$ cat src/rtl/exc_commit_sequencer.sv
`default_nettype none
// ============================================================================
// Module   : exc_commit_sequencer
// Purpose  : Sequences one trap event (interrupt, synchronous exception or
//            ERET) taken at commit through pipeline flush, memory drain,
//            CP0 state update and PC redirect, stalling commit throughout.
// Revision : 1.0 - initial release
// ----------------------------------------------------------------------------
// Optional feature macro: EXC_SEQ_PERF_CNT_EN
//   defined   -> perf_trap_cnt / perf_stall_cnt are live 32-bit counters
//   undefined -> both ports tied to 0, no counter flops
// ----------------------------------------------------------------------------
// Ports:
//   clk, resetn                 clock, asynchronous active-low reset
//   commit_valid/pc/in_delay_slot  committing instruction info
//   exc_valid/code/badvaddr     synchronous exception from commit
//   eret_valid                  committing instruction is ERET
//   int_pending                 Cause.IP & Status.IM
//   status_ie/exl/erl, cp0_epc  CP0 state inputs
//   mem_busy                    outstanding data-bus transaction
//   redirect_ready              fetch accepts the redirect
//   flush, stall, busy          pipeline control / status
//   cp0_exc_*, cp0_badvaddr_*   CP0 exception update
//   cp0_eret_we                 CP0 ERET update (clear EXL)
//   redirect_valid/pc           fetch redirect request
//   perf_trap_cnt/stall_cnt     optional performance counters
// ============================================================================
module exc_commit_sequencer #(
  parameter logic [31:0] EXC_ENTRY     = 32'hBFC0_0380,
  parameter int          DRAIN_TIMEOUT = 16,
  parameter int          INT_WIDTH     = 8
) (
  input  logic                 clk,
  input  logic                 resetn,
  input  logic                 commit_valid,
  input  logic [31:0]          commit_pc,
  input  logic                 commit_in_delay_slot,
  input  logic                 exc_valid,
  input  logic [4:0]           exc_code,
  input  logic [31:0]          exc_badvaddr,
  input  logic                 eret_valid,
  input  logic [INT_WIDTH-1:0] int_pending,
  input  logic                 status_ie,
  input  logic                 status_exl,
  input  logic                 status_erl,
  input  logic [31:0]          cp0_epc,
  input  logic                 mem_busy,
  input  logic                 redirect_ready,
  output logic                 flush,
  output logic                 stall,
  output logic                 busy,
  output logic                 cp0_exc_we,
  output logic [4:0]           cp0_exc_code,
  output logic [31:0]          cp0_exc_epc,
  output logic                 cp0_exc_bd,
  output logic                 cp0_badvaddr_we,
  output logic [31:0]          cp0_badvaddr,
  output logic                 cp0_eret_we,
  output logic                 redirect_valid,
  output logic [31:0]          redirect_pc,
  output logic [31:0]          perf_trap_cnt,
  output logic [31:0]          perf_stall_cnt
);

  typedef enum logic [1:0] {
    ST_IDLE     = 2'd0,
    ST_DRAIN    = 2'd1,
    ST_COMMIT   = 2'd2,
    ST_REDIRECT = 2'd3
  } state_t;

  localparam logic [7:0] c_drain_last = 8'(DRAIN_TIMEOUT - 1);
  localparam logic [4:0] c_code_int   = 5'd0;
  localparam logic [4:0] c_code_adel  = 5'd4;
  localparam logic [4:0] c_code_ades  = 5'd5;

  state_t      r_state;
  state_t      w_state_nxt;

  logic [4:0]  r_code;
  logic [31:0] r_pc;
  logic        r_bd;
  logic [31:0] r_badvaddr;
  logic [31:0] r_eret_tgt;
  logic        r_is_eret;
  logic        r_flush;
  logic [7:0]  r_cnt;

  logic        w_int_take;
  logic        w_accept;
  logic        w_commit_exc;

  // Interrupts are only taken when globally enabled and not already in an
  // exception/error level.
  assign w_int_take = (|int_pending) & status_ie & ~status_exl & ~status_erl;
  assign w_accept   = commit_valid & (w_int_take | exc_valid | eret_valid);

  // --------------------------------------------------------------------------
  // State register
  // --------------------------------------------------------------------------
  always_ff @(posedge clk or negedge resetn) begin
    if (!resetn) begin
      r_state <= ST_IDLE;
    end else begin
      r_state <= w_state_nxt;
    end
  end

  // --------------------------------------------------------------------------
  // Next-state logic
  // --------------------------------------------------------------------------
  always_comb begin
    w_state_nxt = r_state;
    case (r_state)
      ST_IDLE: begin
        if (w_accept) w_state_nxt = ST_DRAIN;
      end
      ST_DRAIN: begin
        // Forced exit keeps a hung bus from wedging the trap sequence.
        if (!mem_busy || (r_cnt == c_drain_last)) w_state_nxt = ST_COMMIT;
      end
      ST_COMMIT: begin
        w_state_nxt = ST_REDIRECT;
      end
      ST_REDIRECT: begin
        if (redirect_ready) w_state_nxt = ST_IDLE;
      end
      default: begin
        w_state_nxt = ST_IDLE;
      end
    endcase
  end

  // --------------------------------------------------------------------------
  // Event capture, flush pulse and drain counter
  // --------------------------------------------------------------------------
  always_ff @(posedge clk or negedge resetn) begin
    if (!resetn) begin
      r_code     <= 5'd0;
      r_pc       <= 32'd0;
      r_bd       <= 1'b0;
      r_badvaddr <= 32'd0;
      r_eret_tgt <= 32'd0;
      r_is_eret  <= 1'b0;
      r_flush    <= 1'b0;
      r_cnt      <= 8'd0;
    end else begin
      // Flush is high only for the first DRAIN cycle.
      r_flush <= (r_state == ST_IDLE) && w_accept;
      if ((r_state == ST_IDLE) && w_accept) begin
        r_code     <= w_int_take ? c_code_int : (exc_valid ? exc_code : 5'd0);
        r_is_eret  <= ~w_int_take & ~exc_valid;
        r_pc       <= commit_pc;
        r_bd       <= commit_in_delay_slot;
        r_badvaddr <= exc_badvaddr;
        r_eret_tgt <= cp0_epc;
        r_cnt      <= 8'd0;
      end else if (r_state == ST_DRAIN) begin
        r_cnt <= r_cnt + 8'd1;
      end
    end
  end

  // --------------------------------------------------------------------------
  // Outputs: decoded from state and captured event only
  // --------------------------------------------------------------------------
  assign w_commit_exc = (r_state == ST_COMMIT) & ~r_is_eret;

  always_comb begin
    busy            = (r_state != ST_IDLE);
    stall           = (r_state != ST_IDLE);
    flush           = r_flush;
    cp0_exc_we      = w_commit_exc;
    cp0_exc_code    = 5'd0;
    cp0_exc_epc     = 32'd0;
    cp0_exc_bd      = 1'b0;
    cp0_badvaddr_we = 1'b0;
    cp0_badvaddr    = 32'd0;
    cp0_eret_we     = (r_state == ST_COMMIT) & r_is_eret;
    redirect_valid  = (r_state == ST_REDIRECT);
    redirect_pc     = 32'd0;
    if (w_commit_exc) begin
      cp0_exc_code    = r_code;
      // A delay-slot instruction restarts at its branch.
      cp0_exc_epc     = r_bd ? (r_pc - 32'd4) : r_pc;
      cp0_exc_bd      = r_bd;
      cp0_badvaddr_we = (r_code == c_code_adel) || (r_code == c_code_ades);
      cp0_badvaddr    = r_badvaddr;
    end
    if (r_state == ST_REDIRECT) begin
      redirect_pc = r_is_eret ? r_eret_tgt : EXC_ENTRY;
    end
  end

  // --------------------------------------------------------------------------
  // Optional performance counters
  // --------------------------------------------------------------------------
`ifdef EXC_SEQ_PERF_CNT_EN
  logic [31:0] r_perf_trap;
  logic [31:0] r_perf_stall;

  always_ff @(posedge clk or negedge resetn) begin
    if (!resetn) begin
      r_perf_trap  <= 32'd0;
      r_perf_stall <= 32'd0;
    end else begin
      if (r_state == ST_COMMIT) r_perf_trap <= r_perf_trap + 32'd1;
      if ((r_state == ST_DRAIN) && mem_busy) r_perf_stall <= r_perf_stall + 32'd1;
    end
  end

  assign perf_trap_cnt  = r_perf_trap;
  assign perf_stall_cnt = r_perf_stall;
`else
  assign perf_trap_cnt  = 32'd0;
  assign perf_stall_cnt = 32'd0;
`endif

endmodule
`default_nettype wire

$ cat config.mk
export PLATFORM = ihp-sg13g2
export DESIGN_NAME = exc_commit_sequencer
export DESIGN_NICKNAME = d
export VERILOG_FILES = /design/src/rtl/exc_commit_sequencer.sv
export SDC_FILE = /design/constraint.sdc
export NUM_CORES = 1
export LEC_CHECK = 0
export ABC_AREA = 1
export CAP_MARGIN = 20
export CORE_ASPECT_RATIO = 1.5
export CORE_MARGIN = 20
export CORE_UTILIZATION = 64
export CTS_BUF_LIST = sg13g2_buf_8
export CTS_CLUSTER_SIZE = 4
export DETAILED_ROUTE_END_ITERATION = 10
export DONT_BUFFER_PORTS = 1
export MAX_ROUTING_LAYER = Metal4
export PLACE_DENSITY_LB_ADDON = 0.12
export RECOVER_POWER = 25
export SYNTH_ARGS = -nofsm -noshare
export SYNTH_HDL_FRONTEND = slang
export SYNTH_SLANG_ARGS = --single-unit
$ cat constraint.sdc
create_clock -name clk -period 1.8 [get_ports clk]
set_input_delay 0.36 -clock clk [delete_from_list [all_inputs] [get_ports clk]]
set_output_delay 0.36 -clock clk [all_outputs]
set_load 0.05 [all_outputs]
==> summary.md, run 1 <==
| Metric | Value |
|---|---|
| CTS Hold Bufs | 0 |
| Yosys reg bits | 114 |
| Hold_ws | 0.170 ns |
| Critical path endpoint category | output pin |
| Worst skew pair latency | around 0.30 ns |
| GRT Total Usage | a little under a fifth |
| Detail Route Antenna Nets | 0 |
| Reg2reg path depth | 9 |
| Final WL | 31400 µm |
| Setup Viol. Count Final | 16 |
| CTS max path bufs | 3 |
| Synth cell types | 27 |
| Failing checks | max-fanout violations, negative setup slack |
| First-iteration detailed-routing DRC count | 422 |
| Port bufs | 0 |
| Area occupied by multi-input gates | 0.00424 mm² |
| Fmax | a little under 0.5 GHz |
| Int Pwr | 8.97 mW |
| Synth area leaders | dfrbpq_1 (53%), mux2_1 (13%), a21oi_1 (6.2%), buf_1 (5.6%), nor2b_1 (5.0%) |
| Comb power frac | 34.5% |
| Wire length on Metal2 | 16500 µm |
| Starting Density | 66.9% |
| Synthesis Warnings | 1 |
| RR Endpoint | r_cnt[7] |
| Power Dens Cells | 895 mW/mm² |
| Die Ht | around 200 µm |
| Final period util | 116% |
| Fin crit period | 2.08 ns |
| Fillers | 353 |
| RSZ-0062 raised after global routing | yes |
| Tap cells | 0 |
| Reg area | 0.00560 mm² |
| Worst-Margin Slew | 0.488 ns |
| Full die area | around 0.029 mm² |
| Wire length on Metal4 | 2500 µm |
| Finished Core Util | between 90% and 100% |
| Max-cap violation count | 0 |
| Top cell type's share of synthesized area | a little over half |
| P_sw | 4.07 mW |
| Routability-driven placement congestion ratio | 0.875 |
| Initial antenna violation count | 0 |
| Clock transition at the registers of the reported paths | 0.02 ns |
| First-pass GRT wire length | 42600 µm |
| CP Max Fanout | 5 |
| Most area-hungry cell type in the Yosys netlist | dfrbpq_1 |
| Cells after Synth | 646 |
| Outcome | finished with violations |
| Grt ovf | 0 |
| Worst endpoint required time | 1.44 ns |
| Core box area | roughly 0.016 mm² |
| Ys flop type | dfrbpq_1 |
| Reg-to-Reg Start | r_cnt[0] |
| Area delta synth->final | 37.6% |
| WL Metal3 | 12400 µm |
| Hold Fails Final Rpt | 0 |
| Die width | 145 µm |
| I/O pin total | 293 |
| Worst setup SP type | flop |
| R2R Setup Slk | 0.51 ns |
| Final Skew | between 0.006 and 0.007 ns |
| Critical path data arrival time | 1.72 ns |
| Ant. Diodes | 0 |
| H-tree depth | 5 |
| Remaining DRCs | 0 |
| Vias in the first global route | 5225 |
| Sequential area share after synthesis | 52.7% |
| CTS tree | done |
| Clock root buffer master | buf_8 |
| Max-fanout violation count | 1 |
| Worst slew margin | between 80 and 90% |
| Worst setup margin | -0.281 ns |
| Crit Path Class | reg2out |
| Dpl hpwl | 21300 µm |
| Synth Cell Area | 0.0106 mm² |
| P_leak | 259 nW |
| Via density | ~6.3 |
| TritonCTS Buffers | 49 |
| Rows | 40 |
| Pin count of the biggest net entering global routing | 115 |
| Vias | roughly 5400 |
| Post-DR wirelength/cell | 36.2 µm |
| Switching share of power | between 30% and 40% |
| Sequential Power Share | approximately 43% |
| Final Net Count | between 900 and 1000 |
| Clk pwr share | between 20% and 30% |
| DR pass1 iterations | 5 |
| Syn Area/Cell | 16.4 µm² |
| HP Class | in2async |
| Worst vdd ir | between 0.007 and 0.008 V |
| Clock Sinks | 114 |
| Fin. max-slew vios | 0 |
| Share of layout cells above drive strength 1 | 29.1% |
[area by class of cell]
type                            instances  share of cell area, %
Sequential cell                       114                   38.5
Multi-Input combinational cell        381                   29.1
Timing Repair Buffer                  188                   18.5
Clock buffer                           49                   7.93
Tie cell                               64                   3.19
Inverter                               57                   2.28
Clock inverter                         14                  0.523
[critical path: stages (launching register included)]
cell and delay, ns:
dfrbpq_2 0.21, nor3_2 0.14, nand2_2 0.08, nor2_2 0.08, inv_2 0.04, nor2_2 0.10, nand3b_1 0.14, buf_4 0.12
nor3_2 0.19, a21oi_2 0.11, nor3_2 0.11, buf_8 0.12
[logic make-up (layout without fill, tap and decap cells)]
family                 after synthesis  after routing  synth area share (%)
AO/OA/AOI/OAI                       84             84                  7.20
XOR/XNOR                             1              1                 0.137
buffers and inverters              150            308                  9.56
flip-flops                         114            114                  52.7
multiplexers                        73             73                  12.5
other                                1             64                0.0685
AND/OR/NAND/NOR                    223            223                  17.8
[per-stage QoR]
step / power, mW / worst slack, ns / std cells / setup TNS, ns / area, µm²
floorplan: 8.21 / 0.131 / 709 / 0 / 11100
global placement: 9.48 / 0.130 / 769 / 0 / 12800
detailed placement: 9.64 / 0.0908 / 769 / 0 / 12800
CTS: 12.8 / -0.0706 / 861 / -0.241 / 14300
global route: 13.5 / -0.389 / 867 / -4.55 / 14600
finish: 13.0 / -0.281 / 867 / -2.53 / 14600
[synth_stat cells, types with 4 or more instances]
cell type / number
a21oi_1: 72
buf_1: 82
buf_2: 11
dfrbpq_1: 114
inv_1: 55
mux2_1: 73
nand2_1: 51
nand3_1: 18
nor2_1: 63
nor2_2: 4
nor2b_1: 58
nor3_1: 5
nor3_2: 4
nor4_1: 4
o21ai_1: 12
[layer usage]
layer   share of wire [%]  vias to the layer above  global-route usage [%]
Metal1                  -                     2497                       -
Metal4                8.0                        0                   0.991
Metal3                 40                      342                    19.2
Metal5                  0                        -                       -
Metal2                 52                     2593                    37.2
[layout by cell type, fill, tap and decap left out, drive strengths merged, types with 12 or more instances in the layout]
| cell type | n |
|---|---|
| a21oi | 72 |
| buf | 237 |
| dfrbpq | 114 |
| inv | 71 |
| mux2 | 73 |
| nand2 | 54 |
| nand3 | 18 |
| nor2 | 67 |
| nor2b | 59 |
| o21ai | 12 |
| tielo | 64 |
[worst max-delay path by stage]
stage | depth (start not counted) | to | from
3_3_place_gp | 10 | cp0_exc_epc[31] | r_pc[3]
2_1_floorplan | 7 | cp0_badvaddr_we | r_state[0]
6_report | 11 | cp0_exc_epc[31] | r_pc[3]
5_1_grt | 11 | cp0_exc_epc[31] | r_pc[3]
4_1_cts | 12 | cp0_exc_epc[31] | r_bd
3_5_place_dp | 11 | r_pc[28] | int_pending[0]
[power by group through the flow]
stage	Sequential (mW)	Clock [mW]	Combinational (mW)
floorplan	5.35	0	2.87
global placement	5.48	0	4.00
detailed placement	5.53	0	4.12
CTS	5.56	2.91	4.27
global route	5.69	3.05	4.74
finish	5.61	2.93	4.50
[registers in the layout, indices dropped and copies added, names as in the netlist]
| signal | count |
|---|---|
| r_code | 5 |
| r_cnt | 8 |
| r_badvaddr | 32 |
| flush | 1 |
| r_eret_tgt | 32 |
| r_pc | 32 |
| r_state | 2 |
| r_is_eret | 1 |
| r_bd | 1 |
[repair_timing]
action,CTS,global route
setup buffers,29,15
endpoints found under the setup margin,14,62
pin swaps,16,21
gates resized for setup,36,54
Note: power is estimated with default switching activity, not from simulation.
==> run 2, diff against run 1 <==
--- a/config.mk
+++ b/config.mk
@@ -9,7 +9,7 @@
 export CAP_MARGIN = 20
 export CORE_ASPECT_RATIO = 1.5
 export CORE_MARGIN = 20
-export CORE_UTILIZATION = 64
+export CORE_UTILIZATION = 57
 export CTS_BUF_LIST = sg13g2_buf_8
 export CTS_CLUSTER_SIZE = 4
 export DETAILED_ROUTE_END_ITERATION = 10
@@ -20,3 +20,4 @@
 export SYNTH_ARGS = -nofsm -noshare
 export SYNTH_HDL_FRONTEND = slang
 export SYNTH_SLANG_ARGS = --single-unit
+export TNS_END_PERCENT = 50
==> constraint.sdc (replaced) <==
create_clock -name clk -period 1.9 [get_ports clk]
set_input_delay 0.38 -clock clk [delete_from_list [all_inputs] [get_ports clk]]
set_output_delay 0.38 -clock clk [all_outputs]
set_load 0.05 [all_outputs]
==> run 2 against run 1 <==
The flow still finishes with violations (max-fanout violations, negative setup slack). Utilization is 12 points lower. Cell count is 1.4% lower. Wire length is 14% lower. Total power is 6.5% lower. Non-clock buffer count is 12 lower. Sequential cell count stayed put. Clock skew is 0.0027 ns higher. Sequential power is 6.4% lower.
==> summary.md, run 2 (synthesis gave the netlist of run 1 again) <==
| Metric | Value |
|---|---|
| Worst-Margin Slew | a little over 0.5 ns |
| Outcome | finished with violations |
| H-tree depth | 5 |
| Vias in the first global route | 5062 |
| Max-cap violation count | 0 |
| I/O pin total | 293 |
| Hold Fails Final Rpt | 0 |
| Via density | 5.80 |
| CP Max Fanout | 5 |
| Remaining DRCs | 0 |
| Power Dens Cells | 839 mW/mm² |
| R2R Setup Slk | between 0.7 and 0.8 ns |
| Worst skew pair latency | 0.30 ns |
| Rows | 43 |
| Worst path buffer plus inverter count | 3 |
| Most frequent cells in the layout | buf_8 (135), dfrbpq_1 (103), mux2_1 (73), buf_1 (71), inv_1 (65) |
| Biggest regs | r_badvaddr x32, r_eret_tgt x32, r_pc x32 |
| Design Power | 12.2 mW |
| Clock root buffer master | buf_8 |
| Setup Viol. Count Final | 8 |
| Slowest CP cell | dfrbpq_2 |
| Pin count of the biggest net entering global routing | 115 |
| Fin. max-slew vios | 0 |
| Fillers | roughly 660 |
| Wire length on Metal2 | around 14000 µm |
| Final WL | 27000 µm |
| Share of layout cells above drive strength 1 | between 20% and 30% |
| Detail Route Antenna Nets | 0 |
| Clock transition at the registers of the reported paths | 0.02 ns |
| Routability-driven placement congestion ratio | 0.879 |
| Delay-heaviest family, CP | simple AND/OR/NAND/NOR gates |
| Area delta synth->final | 37.2% |
| Fin crit period | 2.00 ns |
| Wire length on Metal4 | 621 µm |
| Largest stage delay on the critical path | ~0.22 ns |
| Final Skew | just over 0.009 ns |
| Final Net Count | ~960 |
| Final period util | 106% |
| Die width | approximately 150 µm |
| Worst slew margin | approximately four fifths |
| CP cell instances | nor2_1, nand2_1, nor2_2, nand4_1, buf_2, nor3_2, buf_1, nand2_2, nand2_1, a21oi_1, buf_8 |
| Max-fanout violation count | 1 |
| Post-DR wirelength/cell | approximately 32 µm |
| Port bufs | 0 |
| TritonCTS Buffers | 49 |
| Critical path data arrival time | 1.62 ns |
| DR pass1 iterations | 5 |
| Commonest non-fill, non-tap cell in the layout | buf_8 |
| Worst vdd ir | 0.0159 V |
| Worst setup SP type | flop |
| Failing checks | max-fanout violations, negative setup slack |
| Core box area | roughly 0.018 mm² |
| Dpl hpwl | approximately 21000 µm |
| Setup TNS | -0.471 ns |
| Hold_ws | 0.188 ns |
| Initial antenna violation count | 0 |
| First-pass GRT wire length | 39000 µm |
| P_leak | ~380 nW |
| WL Metal3 | roughly 13000 µm |
| RSZ-0062 raised after global routing | yes |
| Die Ht | 207 µm |
| Worst setup margin | -0.105 ns |
| Critical path endpoint category | output pin |
| Starting Density | 58.8% |
| Full die area | 0.0313 mm² |
| First-iteration detailed-routing DRC count | 264 |
| Clock Sinks | 114 |
| CTS max path bufs | 3 |
| Crit Path Class | reg2out |
| Worst endpoint required time | 1.52 ns |
| Fmax | roughly 0.5 GHz |
| Most frequent CP cell | nand2_1 |
| CTS tree | done |
| Grt ovf | 0 |
| Ant. Diodes | 0 |
| GRT Total Usage | ~16% |
| Vias | 4959 |
| Tap cells | 0 |
| HP Class | in2async |
==> run 2: cell types whose count changed in the layout (fill, tap and decap cells not counted), sizes merged <==
cell	previous run	this run
buf	237	225
==> run 2: per-stage QoR <==
step / utilization [%] / instances / area [µm²] / setup slack (ns)
global placement: 71.0 / 754 / 12800 / 0.185
CTS: 79.5 / 846 / 14300 / -0.0440
detailed placement: 71.0 / 754 / 12800 / 0.149
global route: 80.6 / 855 / 14500 / -0.215
floorplan: - / 709 / 11100 / 0.00102
finish: 80.6 / 855 / 14500 / -0.105
==> run 2: layout make-up <==
type                            instances  area (µm²)  share of cell area [%]
Sequential cell                       114        5600                    38.6
Tie cell                               64         464                    3.20
Multi-Input combinational cell        381        4170                    28.7
Inverter                               57         325                    2.24
Clock buffer                           49        1160                    7.96
Timing Repair Buffer                  176        2730                    18.8
Clock inverter                         14        76.2                   0.525
==> run 2: layer usage <==
metal | up-vias | track usage (%) | part of all wire [%]
Metal5 | - | - | 0
Metal2 | 2352 | 28.5 | 51
Metal3 | 134 | 18.6 | 47
Metal1 | 2473 | - | -
Metal4 | 0 | 0.150 | 2.3
==> run 2: what timing repair did <==
item / 4_1_cts / 5_1_grt
hold buffers: 0 / 0
pin swaps: 16 / 24
gates resized for setup: 23 / 32
endpoints found under the setup margin: 12 / 71
setup buffers: 29 / 16
==> run 2: worst register-to-register path: stages, from the launching register on <==
cell      delay [ns]
dfrbpq_1        0.20
nand2_1         0.10
nor2_1          0.07
inv_1           0.06
nor2_1          0.09
inv_1           0.07
nor2_1          0.11
nand4_1         0.18
nand3_1         0.09
o21ai_1         0.05
==> run 2: path summary, 6_finish.rpt <==
| check | end | startpoint | cells past startpoint |
|---|---|---|---|
| setup / recovery | cp0_exc_epc[27] | r_pc[14] | 11 |
| setup reg to reg | r_cnt[7] | r_cnt[0] | 9 |
| max in group asynchronous | r_pc[17] | resetn | 0 |
| hold reg to reg | r_eret_tgt[7] | r_eret_tgt[7] | 2 |
| min in group clk | r_code[2] | exc_code[2] | 2 |
| hold / removal | r_badvaddr[7] | resetn | 0 |
==> run 2: power by group <==
| group | switching [mW] | internal, mW | total, mW |
|---|---|---|---|
| registers | 0.466 | 4.79 | 5.25 |
| logic | 2.34 | 1.83 | 4.17 |
| clock network | 0.862 | 1.90 | 2.76 |
| total | 3.67 | 8.52 | 12.2 |
==> run 3, diff against run 2 <==
--- a/config.mk
+++ b/config.mk
@@ -8,7 +8,6 @@
 export ABC_AREA = 1
 export CAP_MARGIN = 20
 export CORE_ASPECT_RATIO = 1.5
-export CORE_MARGIN = 20
 export CORE_UTILIZATION = 57
 export CTS_BUF_LIST = sg13g2_buf_8
 export CTS_CLUSTER_SIZE = 4
==> run 3 against run 2 <==
The run still ends with max-fanout violations, negative setup slack unresolved. Combinational power fell by 1%. Count of clock-buffer cells in the layout did not move. Clock power barely moved. Critical path depth fell by 2. Sequential cell count did not move. Worst hold slack barely moved. Critical endpoint is now cp0_exc_epc[28].
==> summary.md, run 3 (synthesis gave the netlist of run 1 again) <==
| Metric | Value |
|---|---|
| Outcome | finished with violations |
| Failing checks | max-fanout violations, negative setup slack |
| Comb power frac | 33.9% |
| Post-DR wirelength/cell | 30.7 µm |
| WL Metal3 | 11600 µm |
| DR pass1 iterations | 4 |
| Final period util | 105% |
| Worst-Margin Slew | 0.491 ns |
| Port bufs | 0 |
| Die width | around 150 µm |
| I/O pin total | 293 |
| Routability-driven placement congestion ratio | 0.874 |
| Max-cap violation count | 0 |
| Wire length on Metal4 | 510 µm |
| Wire length on Metal2 | 14000 µm |
| Pin count of the biggest net entering global routing | between 100 and 150 |
| Clock transition at the registers of the reported paths | 0.02 ns |
| Biggest regs | r_badvaddr x32, r_eret_tgt x32, r_pc x32 |
| Clock Sinks | 114 |
| Clk pwr share | 22.8% |
| Int Pwr | around 8.5 mW |
| Worst setup margin | -0.0881 ns |
| Commonest non-fill, non-tap cell in the layout | buf_8 |
| First-iteration detailed-routing DRC count | 229 |
| Most frequent cells in the layout | buf_8 (137), dfrbpq_1 (107), mux2_1 (73), inv_1 (65), tielo (64) |
| H-tree depth | 5 |
| Area delta synth->final | 36.7% |
| P_sw | 3.61 mW |
| Power Dens Cells | 836 mW/mm² |
| Final WL | 26100 µm |
| Critical Path Start | r_pc[18] |
| CTS Hold Bufs | 0 |
| Detail Route Antenna Nets | 0 |
| Critical path endpoint category | output pin |
| Hold_ws | between 0.15 and 0.2 ns |
| Rows | 43 |
| CP cell instances | nor2_2, nor2b_2, nand4_1, buf_2, nor3_2, nand4_1, buf_1, a21oi_2, buf_8 |
| Vias | 4819 |
| Largest stage delay on the critical path | between 0.2 and 0.25 ns |
| Fmax | 0.503 GHz |
| Worst path buffer plus inverter count | 3 |
| Slowest CP cell | dfrbpq_1 |
| Initial antenna violation count | 0 |
| Full die area | 0.0295 mm² |
| Grt ovf | 0 |
| Design Power | 12.1 mW |
| Switching share of power | 29.9% |
| Die Ht | 202 µm |
| Pre-CTS WS | around 0.11 ns |
| Clock root buffer master | buf_8 |
| CTS tree | done |
| Worst vdd ir | 0.0109 V |
| Max-fanout violation count | 1 |
| Delay-heaviest family, CP | simple AND/OR/NAND/NOR gates |
| Starting Density | between 50% and 60% |
| Worst skew pair latency | 0.30 ns |
| HP Class | in2async |
| Fillers | 664 |
| Via density | 5.68 |
| Final Skew | 0.00713 ns |
| Hold Fails Final Rpt | 0 |
| First-pass GRT wire length | 37700 µm |
| Sequential Power Share | approximately 43% |
| Final Net Count | between 900 and 1000 |
| Crit Path Class | reg2out |
| Worst endpoint required time | 1.52 ns |
| TritonCTS Buffers | 49 |
| GRT Total Usage | about 16% |
| Tap cells | 0 |
| CP Max Fanout | 5 |
| Setup Viol. Count Final | 9 |
| Share of layout cells above drive strength 1 | 25.2% |
| Fin crit period | 1.99 ns |
| CTS max path bufs | 3 |
| Worst slew margin | 80.4% |
| Core box area | 0.0180 mm² |
| Ant. Diodes | 0 |
| Dpl hpwl | approximately 20000 µm |
| Vias in the first global route | a little under 5000 |
| Fin. max-slew vios | 0 |
| Setup TNS | -0.370 ns |
| RSZ-0062 raised after global routing | yes |
| Reg-to-Reg Start | r_cnt[0] |
| Worst setup SP type | flop |
| Finished Core Util | about four fifths |
| Critical path data arrival time | 1.61 ns |
| Remaining DRCs | 0 |
| P_leak | 378 nW |
| Most frequent CP cell | nand4_1 |
==> run 3: cell types whose count changed in the layout (fill, tap and decap cells not counted), sizes merged <==
cell  change
buf       -6
==> run 3: routing by layer <==
metal   part of all wire, %  global-route usage, %  up-vias
Metal5                    0                      -        -
Metal3                   44                   17.7      111
Metal1                    -                      -     2461
Metal2                   54                   29.7     2247
Metal4                  2.0                      0        0
==> run 3: through the flow <==
stage               instances  cell area, µm²
global route              849           14500
CTS                       843           14300
global placement          755           12800
detailed placement        755           12800
finish                    849           14500
floorplan                 709           11100
==> run 3: area by class of cell <==
type                            count  area (µm²)  area share (%)
Sequential cell                   114        5600            38.7
Multi-Input combinational cell    381        4140            28.6
Timing Repair Buffer              170        2720            18.8
Clock buffer                       49        1160            7.98
Tie cell                           64         464            3.21
Inverter                           57         325            2.24
Clock inverter                     14        76.2           0.526
==> run 3: final timing paths <==
check / slack (ns) / cells after the start / endpoint
setup / recovery: -0.09 / 9 / cp0_exc_epc[28]
hold / removal: 0.19 / 0 / r_badvaddr[23]
setup reg to reg: 0.66 / 9 / r_cnt[7]
min in group clk: 0.19 / 2 / r_code[2]
max in group asynchronous: 1.64 / 0 / r_eret_tgt[24]
hold reg to reg: 0.29 / 2 / r_eret_tgt[22]
==> run 3: what timing repair did <==
item                       4_1_cts  5_1_grt
resized for setup               24       27
pin swaps                       19       17
setup buffers                   25        9
setup endpoints to repair       15       49
==> run 3: power by group through the flow <==
stage	sequential [mW]	clock (mW)	combinational [mW]
2_1_floorplan	5.07	0	2.71
5_1_grt	5.31	2.90	4.35
6_report	5.23	2.76	4.11
3_3_place_gp	5.18	0	3.86
3_5_place_dp	5.22	0	3.95
4_1_cts	5.23	2.78	4.04
